==> src/rtl/mem_arb_pkg.sv <==
// Shared types for the memory port arbiter.
//   arb_state_e : arbiter FSM states (idle, command issue, wait for completion)
//   mem_op_e    : operation carried by a granted transaction
package mem_arb_pkg;

  typedef enum logic [1:0] {
    ARB_IDLE  = 2'd0,
    ARB_ISSUE = 2'd1,
    ARB_WAIT  = 2'd2
  } arb_state_e;

  typedef enum logic {
    OP_LOAD  = 1'b0,
    OP_STORE = 1'b1
  } mem_op_e;

endpackage

==> src/rtl/rr_select.sv <==
// Combinational round-robin selector.
// Ports:
//   pending : per-requester request bits
//   ptr     : requester index with highest priority this round
//   idx     : first pending requester found searching upward from ptr, with wrap
//   valid   : at least one requester is pending
module rr_select #(
  parameter int N  = 2,
  parameter int IW = $clog2(N)
) (
  input  logic [N-1:0]  pending,
  input  logic [IW-1:0] ptr,
  output logic [IW-1:0] idx,
  output logic          valid
);

  // Walk the requesters starting at ptr; the first hit latches and later hits are ignored.
  always_comb begin
    int   cand;
    logic hit;
    idx   = '0;
    valid = 1'b0;
    cand  = 0;
    hit   = 1'b0;
    for (int i = 0; i < N; i++) begin
      cand  = (int'(ptr) + i) % N;
      hit   = !valid && pending[IW'(cand)];
      idx   = hit ? IW'(cand) : idx;
      valid = valid | hit;
    end
  end

endmodule

==> src/rtl/mem_port_arbiter.sv <==
// Round-robin arbiter sharing the single mem_ctrl accessor port between N_REQ requesters.
// One transaction at a time: IDLE (arbitrate) -> ISSUE (hold command until accepted)
// -> WAIT (until mem_done_i or timeout) -> IDLE.
// Ports:
//   clk, resetn_i                 : clock, synchronous active-low reset
//   req_load_i / req_store_i      : per-requester level requests, held until req_done_o
//   req_addr_i / req_wdata_i      : packed per-requester address / store data
//   req_rdata_o                   : load data, updated in the done cycle of a load
//   req_done_o / req_err_o        : one-hot completion pulse and coincident error pulse
//   mem_addr_o, mem_wdata_o       : registered command toward mem_ctrl
//   mem_load_o, mem_store_o       : registered command strobes, held until mem_ready_i
//   mem_rdata_i, mem_ready_i, mem_done_i : responses from mem_ctrl
module mem_port_arbiter
  import mem_arb_pkg::*;
#(
  parameter int BITSIZE     = 32,
  parameter int N_REQ       = 2,
  parameter int TIMEOUT_CYC = 255
) (
  input  logic                     clk,
  input  logic                     resetn_i,
  input  logic [N_REQ-1:0]         req_load_i,
  input  logic [N_REQ-1:0]         req_store_i,
  input  logic [N_REQ*BITSIZE-1:0] req_addr_i,
  input  logic [N_REQ*BITSIZE-1:0] req_wdata_i,
  output logic [BITSIZE-1:0]       req_rdata_o,
  output logic [N_REQ-1:0]         req_done_o,
  output logic [N_REQ-1:0]         req_err_o,
  output logic [BITSIZE-1:0]       mem_addr_o,
  output logic                     mem_load_o,
  output logic                     mem_store_o,
  output logic [BITSIZE-1:0]       mem_wdata_o,
  input  logic [BITSIZE-1:0]       mem_rdata_i,
  input  logic                     mem_ready_i,
  input  logic                     mem_done_i
);

  localparam int IW = $clog2(N_REQ);
  localparam int CW = $clog2(TIMEOUT_CYC + 1);

  arb_state_e          state_r;
  logic [IW-1:0]       rr_ptr_r;
  logic [IW-1:0]       winner_r;
  mem_op_e             op_r;
  logic                both_r;
  logic [CW-1:0]       cnt_r;

  logic [N_REQ-1:0]    pending_s;
  logic [IW-1:0]       sel_idx_s;
  logic                sel_valid_s;
  logic [BITSIZE-1:0]  sel_addr_s;
  logic [BITSIZE-1:0]  sel_wdata_s;
  logic                sel_load_s;
  logic                sel_store_s;
  logic [N_REQ-1:0]    done_vec_s;
  logic [IW-1:0]       next_ptr_s;
  logic                timeout_s;

  assign pending_s = req_load_i | req_store_i;

  rr_select #(
    .N  (N_REQ),
    .IW (IW)
  ) u_rr_select (
    .pending (pending_s),
    .ptr     (rr_ptr_r),
    .idx     (sel_idx_s),
    .valid   (sel_valid_s)
  );

  // Unpack the selected requester's command fields and build the one-hot of the current winner.
  always_comb begin
    sel_addr_s  = '0;
    sel_wdata_s = '0;
    done_vec_s  = '0;
    for (int k = 0; k < N_REQ; k++) begin
      sel_addr_s    = (sel_idx_s == IW'(k)) ? req_addr_i[k*BITSIZE +: BITSIZE]  : sel_addr_s;
      sel_wdata_s   = (sel_idx_s == IW'(k)) ? req_wdata_i[k*BITSIZE +: BITSIZE] : sel_wdata_s;
      done_vec_s[k] = (winner_r == IW'(k));
    end
  end

  assign sel_load_s  = req_load_i[sel_idx_s];
  assign sel_store_s = req_store_i[sel_idx_s];
  assign next_ptr_s  = (winner_r == IW'(N_REQ - 1)) ? '0 : winner_r + IW'(1);
  // The counter has seen TIMEOUT_CYC-1 idle WAIT cycles, so this is the last one.
  assign timeout_s   = (cnt_r == CW'(TIMEOUT_CYC - 1));

  // Arbiter FSM with command, timeout and completion registers.
  always_ff @(posedge clk) begin
    if (!resetn_i) begin
      state_r     <= ARB_IDLE;
      rr_ptr_r    <= '0;
      winner_r    <= '0;
      op_r        <= OP_LOAD;
      both_r      <= 1'b0;
      cnt_r       <= '0;
      req_rdata_o <= '0;
      req_done_o  <= '0;
      req_err_o   <= '0;
      mem_addr_o  <= '0;
      mem_wdata_o <= '0;
      mem_load_o  <= 1'b0;
      mem_store_o <= 1'b0;
    end else begin
      req_done_o <= '0;
      req_err_o  <= '0;
      case (state_r)
        ARB_IDLE: begin
          if (sel_valid_s) begin
            winner_r    <= sel_idx_s;
            mem_addr_o  <= sel_addr_s;
            mem_wdata_o <= sel_wdata_s;
            // Load and store together is treated as a store and flagged as an error.
            op_r        <= sel_store_s ? OP_STORE : OP_LOAD;
            both_r      <= sel_load_s & sel_store_s;
            mem_store_o <= sel_store_s;
            mem_load_o  <= !sel_store_s;
            state_r     <= ARB_ISSUE;
          end
        end
        ARB_ISSUE: begin
          if (mem_ready_i) begin
            mem_load_o  <= 1'b0;
            mem_store_o <= 1'b0;
            cnt_r       <= '0;
            state_r     <= ARB_WAIT;
          end
        end
        ARB_WAIT: begin
          if (mem_done_i) begin
            req_done_o <= done_vec_s;
            req_err_o  <= both_r ? done_vec_s : '0;
            if (op_r == OP_LOAD) begin
              req_rdata_o <= mem_rdata_i;
            end
            rr_ptr_r <= next_ptr_s;
            state_r  <= ARB_IDLE;
          end else if (timeout_s) begin
            req_done_o <= done_vec_s;
            req_err_o  <= done_vec_s;
            rr_ptr_r   <= next_ptr_s;
            state_r    <= ARB_IDLE;
          end else begin
            cnt_r <= cnt_r + CW'(1);
          end
        end
        default: begin
          state_r <= ARB_IDLE;
        end
      endcase
    end
  end

endmodule

==> config.mk <==
export PLATFORM = ihp-sg13g2
export DESIGN_NAME = mem_port_arbiter
export DESIGN_NICKNAME = d
export VERILOG_FILES = /design/src/rtl/mem_arb_pkg.sv /design/src/rtl/rr_select.sv /design/src/rtl/mem_port_arbiter.sv
export SDC_FILE = /design/constraint.sdc
export NUM_CORES = 1
export LEC_CHECK = 0
export ABC_CLOCK_PERIOD_IN_PS = 1250
export BUFFER_PORTS_ARGS = -buffer_cell sg13g2_buf_2
export CAP_MARGIN = 20
export CORE_AREA = 18 18 167 170
export DETAILED_ROUTE_END_ITERATION = 8
export DIE_AREA = 0 0 185 188
export GPL_TIMING_DRIVEN = 0
export PLACE_DENSITY = 0.87
export SYNTH_ARGS = -nofsm -noshare
export SYNTH_HDL_FRONTEND = slang
export SYNTH_SLANG_ARGS = --single-unit
==> constraint.sdc <==
create_clock -name clk -period 1.25 [get_ports clk]
set_input_delay 0.25 -clock clk [delete_from_list [all_inputs] [get_ports clk]]
set_output_delay 0.25 -clock clk [all_outputs]
set_load 0.05 [all_outputs]
==> results of run 1 <==
==> synthesized netlist by cell type (all sizes together) (4+ instances only) <==
cell / number / area share (%)
inv: 133 / 6.7
dfrbpq: 116 / 52
nand2: 108 / 7.2
a21oi: 105 / 8.8
nand2b: 102 / 8.5
a22oi: 65 / 6.5
buf: 56 / 4.1
o21ai: 12 / 1.0
nor2: 8 / 0.53
mux2: 5 / 0.83
or4: 5 / 0.70
and2: 4 / 0.33
nand3: 4 / 0.33
nand3b: 4 / 0.47
nor3: 4 / 0.33
==> logic make-up after synthesis <==
| logic type | after synthesis |
|---|---|
| AO/OA/AOI/OAI | 186 |
| buffers and inverters | 189 |
| flip-flops | 116 |
| multiplexers | 5 |
| other | 1 |
| AND/OR/NAND/NOR | 248 |
==> metrics by stage <==
stage	power, mW	TNS (ns)
after global placement	6.655	-0.8308
after detailed placement	6.733	-28.46
after CTS	12.07	0
final	12.07	0
after floorplan	6.197	0
after global routing	12.46	0
==> how the worst max path moves through the flow <==
stage | from | to | slack, ns | depth (start not counted)
after floorplan | cnt_r[4] | req_err_o[0] | 0.25 | 4
after global placement | req_load_i[0] | mem_wdata_o[8] | -0.04 | 7
after detailed placement | req_load_i[0] | mem_wdata_o[10] | -0.46 | 10
after CTS | state_r[0] | mem_store_o | 0.009 | 8
after global routing | cnt_r[0] | cnt_r[6] | 0.003 | 6
final | cnt_r[0] | cnt_r[6] | 0.08 | 6
==> state kept, by name, indices dropped and copies added (netlist names), 2 cells and up <==
| register | flops |
|---|---|
| req_err_o | 2 |
| mem_wdata_o | 32 |
| req_rdata_o | 32 |
| state_r | 2 |
| req_done_o | 2 |
| mem_addr_o | 32 |
| cnt_r | 8 |
==> per-layer routing <==
layer   up-vias  global-route usage (%)  part of all wire (%)
Metal3      164                   17.01                    43
Metal4        0                       0                   3.4
Metal1     3353                       -                     -
Metal2     2868                   29.19                    54
Metal5        -                       0                     0
==> power by group <==
group          total (mW)  switching (mW)  internal [mW]
sequential           5.37          0.0703           5.30
clock                5.31            1.50           3.81
combinational        1.39           0.846          0.542
total                12.1            2.41           9.65
==> critical path, stage by stage (launching register included) <==
cell and delay, ns:
dfrbpq_1 0.16, buf_2 0.08, buf_1 0.16, and4_1 0.21, nand3_1 0.12, or4_2 0.25
nand3b_1 0.06
==> layout make-up <==
type | count | share of cell area, %
Buffer | 54 | 2.712
Clock buffer | 49 | 9.251
Clock inverter | 12 | 0.4017
Inverter | 133 | 4.453
Multi-Input combinational cell | 439 | 24.90
Sequential cell | 116 | 34.98
Tie cell | 116 | 5.178
Timing Repair Buffer | 322 | 18.12
==> repair_timing <==
| action | in CTS | in global routing |
|---|---|---|
| endpoints found under the setup margin | 96 | 82 |
| pin swaps | 3 | 3 |
| gates resized for setup | 28 | 20 |
| setup buffers | 1 | 4 |
==> flow_metrics.py, run 1 <==
metrics = {
    "run_status": {
        "status": "finished, violations left",
        "violations": "fanout limit",
    },
    "yosys": {
        "synthMuxAreaShare_pct": 0.8335,
        "synthXorXnorAreaFrac_pct": 0,
        "netlist_area_um2": 10890,
        "ys.flop_type": "dfrbpq_1",
        "ys_ff_latch": 116,
        "synth_comb_area_leader": "simple AND/OR/NAND/NOR gates",
        "synth-simple-area-share_pct": 19.42,
        "yosysSeqAreaShare_pct": 52.21,
        "ys_warn_count": 1,
        "synthCells": 745,
        "synth-compound-area-share_pct": 16.73,
        "syn-mean-instance-area_um2": 14.61,
        "yosysUniqueCellTypes": 25,
    },
    "sta": {
        "fmax_mhz": 852.4,
        "worst_pin_slew_ns": 0.2212,
        "min_period_ns": 1.173,
        "slew_violations": 0,
        "holdWs_ns": 0.05060,
        "drv_fanout": 1,
        "fin_ws_ns": 0.07682,
        "period_share_pct": 93.85,
        "slew_headroom_pct": 91.18,
        "setup_viol": 0,
        "rsz0062_at_grt": "false",
        "fin_skew_ns": 0.01170,
        "hold_viol": 0,
    },
    "critical_path": {
        "r2r_start": "cnt_r[0]",
        "reg2reg_slack_ns": 0.08,
        "crit-reg2reg-capture": "cnt_r[6]",
        "rr_worst_depth": 6,
        "critPathLaunchType": "flip-flop",
        "cp_max_fo": 8,
        "worstSetupPathType": "reg -> reg",
        "cp.arrival_ns": 1.41,
        "crit_path_end_kind": "flip-flop",
        "cp_data_required_time_ns": 1.48,
    },
    "power_and_ir_drop": {
        "ir_worst_vdd_uv": 13030,
        "p_leak_nw": 471.7,
        "p_per_area_nw_per_um2": 742.3,
    },
    "cells_and_area": {
        "fillers": 999,
        "finalInstanceArea_um2": 16260,
        "utilization_pct": 74.36,
        "layout.cells.non_filler": 1241,
        "syn2layout_area_growth_pct": 49.35,
        "diodes": 0,
        "final_net_count": 1399,
        "final_common_cell": "buf_2",
        "most-common-layout-cells": "buf_2 (300), inv_1 (145), tiehi (116), dfrbpq_1 (113), nand2_1 (106)",
        "area.sequential_um2": 5688,
        "multiInputGateArea_um2": 4048,
        "layout-drive-gt1-share_pct": 29.90,
    },
    "global_routing": {
        "overflow": 0,
        "grt_pass1_vias": 6319,
        "grt_antenna_before_repair": 0,
        "grt_max_degree": 17,
        "grt_usage_pct": 11.25,
        "grt_pass1_wl_um": 44460,
    },
    "placed_design": {
        "io_buffers": 267,
        "place_area_um2": 14510,
        "gp_congestion": 0.5834,
        "place_inst": 1177,
        "hpwl_um": 23730,
        "dpl_worst_slack_ns": -0.4610,
    },
    "worst_hold_path": {
        "hold_path_class": "in -> reg",
        "hold_depth": 3,
        "hold_path_end": "req_rdata_o[27]",
        "hp-start": "mem_rdata_i[27]",
    },
    "detailed_routing": {
        "vias_per_cell": 5.145,
        "drc": 0,
        "route.vias.total": 6385,
        "wl_um": 29940,
        "drt_iter0_markers": 309,
        "wl_metal3_um": 12850,
        "metal4_length_um": 1010,
        "dr.pass1.iters": 4,
        "drtAntennaViolNets": 0,
        "wl_per_cell_um": 24.12,
        "wirelength_metal2_um": 16080,
    },
    "floorplan": {
        "core_um2": 21870,
        "start_util_pct": 49.79,
        "die_x_um": 185,
        "tap_cells": 0,
        "rows": 39,
        "dieArea_um2": 34780,
        "io_pins": 270,
        "die_height_um": 188,
    },
    "clock_network": {
        "h-tree-depth": 5,
        "holdBufCountCts": 0,
        "path_clk_slew_ns": 0.02,
        "cts_made_buffers": 49,
        "clock_path_buffers": 3,
        "cts_tree": "built",
        "root_buffer": "buf_8",
        "clk_latency_ns": 0.37,
        "clock-sinks": 116,
    },
    "job": {
        "drv_cap": 0,
    },
}
No activity file was read; power rests on OpenSTA's default activity.
==> run 2, diff against run 1 <==
Settings changed: CORE_AREA 18 18 167 170 to 18 18 165 168, DIE_AREA 0 0 185 188 to 0 0 183 186, PLACE_DENSITY 0.87 to 0.88, SYNTH_HIERARCHICAL set to 1.
==> run 2 against run 1 <==
Against the previous run:
- the run still ends with fanout limit unresolved
- maximum frequency shrank 3.6%
- highest routed layer unchanged
- design area fell by 1.1%
- largest cell class unchanged
- die area fell by 2.1%
==> flow_metrics.py, run 2 <==
metrics = {
    "yosys": {
        "ys_warn_count": 4,
        "synthCells": 677,
        "netlist_area_um2": 10600,
        "syn-mean-instance-area_um2": 15.65,
    },
    "power_and_ir_drop": {
        "ir_worst_vdd_uv": 8442,
        "swShare_pct": 20.78,
        "p_leak_nw": 473.1,
        "seqPwrFrac_pct": 44.2,
        "switching_power_mw": 2.557,
        "p_comb_share_pct": 12.6,
        "p_total_mw": 12.30,
        "p_per_area_nw_per_um2": 765.1,
        "p_clk_share_pct": 43.2,
        "p_int_mw": 9.745,
    },
    "placed_design": {
        "io_buffers": 268,
        "gp_congestion": 0.5886,
        "place_area_um2": 14210,
        "hpwl_um": 23610,
        "place_inst": 1108,
    },
    "cells_and_area": {
        "layout-drive-gt1-share_pct": 33.39,
        "final_net_count": 1329,
        "diodes": 0,
        "most-common-layout-cells": "buf_2 (299), tiehi (116), dfrbpq_1 (114), nand2_1 (105), a21oi_1 (100)",
        "finalInstanceArea_um2": 16080,
        "syn2layout_area_growth_pct": 51.75,
        "final_common_cell": "buf_2",
        "layout.cells.non_filler": 1171,
        "reg.largest.list": "mem_addr_o x32, mem_wdata_o x32, req_rdata_o x32",
    },
    "critical_path": {
        "rr_worst_depth": 10,
        "reg2reg_slack_ns": 0.03,
        "critPathLaunchType": "flip-flop",
        "crit_start": "state_r[1]",
        "r2r_start": "state_r[1]",
        "cp-endpoint": "mem_wdata_o[25]",
        "crit-reg2reg-capture": "mem_wdata_o[25]",
        "cp_max_fo": 8,
        "cp.arrival_ns": 1.43,
        "cp_data_required_time_ns": 1.47,
        "worstSetupPathType": "reg -> reg",
        "crit_path_end_kind": "flip-flop",
    },
    "sta": {
        "min_period_ns": 1.218,
        "fmax_mhz": 821.3,
        "slew_violations": 0,
        "setup_viol": 0,
        "worst_pin_slew_ns": 0.2296,
        "drv_fanout": 1,
        "fin_skew_ns": 0.006480,
        "hold_viol": 0,
        "slew_headroom_pct": 90.84,
        "period_share_pct": 97.41,
        "rsz0062_at_grt": "true",
    },
    "floorplan": {
        "core_um2": 21580,
        "rows": 39,
        "io_pins": 270,
        "dieArea_um2": 34040,
        "tap_cells": 0,
        "start_util_pct": 49.10,
        "die_x_um": 183,
        "die_height_um": 186,
    },
    "run_status": {
        "violations": "fanout limit",
        "status": "finished, violations left",
    },
    "detailed_routing": {
        "drtAntennaViolNets": 0,
        "wl_per_cell_um": 25.46,
        "dr.pass1.iters": 5,
        "drt_iter0_markers": 445,
        "drc": 0,
        "vias_per_cell": 5.307,
        "route.vias.total": 6215,
        "wl_um": 29810,
    },
    "clock_network": {
        "root_buffer": "buf_8",
        "clk_latency_ns": 0.36,
        "cts_made_buffers": 49,
        "clock_path_buffers": 3,
        "h-tree-depth": 5,
        "clock-sinks": 116,
        "path_clk_slew_ns": 0.02,
        "cts_tree": "built",
    },
    "global_routing": {
        "grt_usage_pct": 11.42,
        "grt_max_degree": 17,
        "grt_antenna_before_repair": 0,
        "grt_pass1_wl_um": 43480,
        "grt_pass1_vias": 6179,
        "overflow": 0,
    },
    "worst_hold_path": {
        "hold_path_class": "in -> reg",
    },
    "job": {
        "drv_cap": 0,
    },
}
run 2: area by class of cell:
type / instances / area [µm²]
Sequential cell: 116 / 5686
Fill cell: 989 / 5503
Multi-Input combinational cell: 501 / 4318
Timing Repair Buffer: 319 / 3012
Clock buffer: 49 / 1504
Tie cell: 116 / 841.9
Buffer: 53 / 624.2
Clock inverter: 12 / 65.32
Inverter: 5 / 27.22
run 2: metrics by stage:
stage          TNS [ns]  setup WS, ns  util (%)  hold slack (ns)
4_1_cts               0    0.00009537     73.74          0.03521
2_1_floorplan         0        0.1305         -           0.2714
3_3_place_gp     -3.026       -0.1390     64.23           0.2865
6_report              0       0.03242     74.50          0.06192
3_5_place_dp     -39.35       -0.5983     65.84           0.2929
5_1_grt        -0.05775      -0.05775     74.50          0.02845
run 2: repair_timing:
item | in CTS | in global routing
setup endpoints to repair | 99 | 80
hold buffers | 0 | 0
resized for setup | 38 | 22
setup buffers | 1 | 2
pin swaps | 0 | 2
cloned | 0 | 0
run 2: layer usage:
| layer | up-vias | part of all wire, % | wire [µm] | global-route usage, % |
|---|---|---|---|---|
| Metal5 | - | 0 | 0 | 0 |
| Metal1 | 3194 | - | - | - |
| Metal2 | 2794 | 58 | 17160 | 32.11 |
| Metal4 | 0 | 5.1 | 1531 | 0.5120 |
| Metal3 | 227 | 37 | 11120 | 15.31 |
run 2: power groups by stage:
stage                     logic (mW)  clock network (mW)  registers [mW]
final                           1.55                5.31            5.44
after global routing            1.67                5.54            5.45
after CTS                       1.49                5.33            5.44
after detailed placement        1.45                   0            5.47
after global placement          1.38                   0            5.46
after floorplan                0.507                   0            5.84
run 2: how the worst min path moves through the flow:
stage                    from              to  cells after the start
2_1_floorplan        cnt_r[7]        cnt_r[7]                      1
3_3_place_gp         cnt_r[7]        cnt_r[7]                      1
3_5_place_dp         cnt_r[7]        cnt_r[7]                      1
4_1_cts        mem_rdata_i[6]  req_rdata_o[6]                      3
5_1_grt        mem_rdata_i[0]  req_rdata_o[0]                      3
6_report       mem_rdata_i[6]  req_rdata_o[6]                      3
run 2: worst max-delay path, stage by stage, from the launching register on:
cell and delay, ns:
dfrbpq_1 0.18, buf_8 0.09, nor3_2 0.08, buf_2 0.10, buf_8 0.09, buf_8 0.07
buf_8 0.08, buf_4 0.10, buf_8 0.08, o21ai_1 0.09, nor2_1 0.11
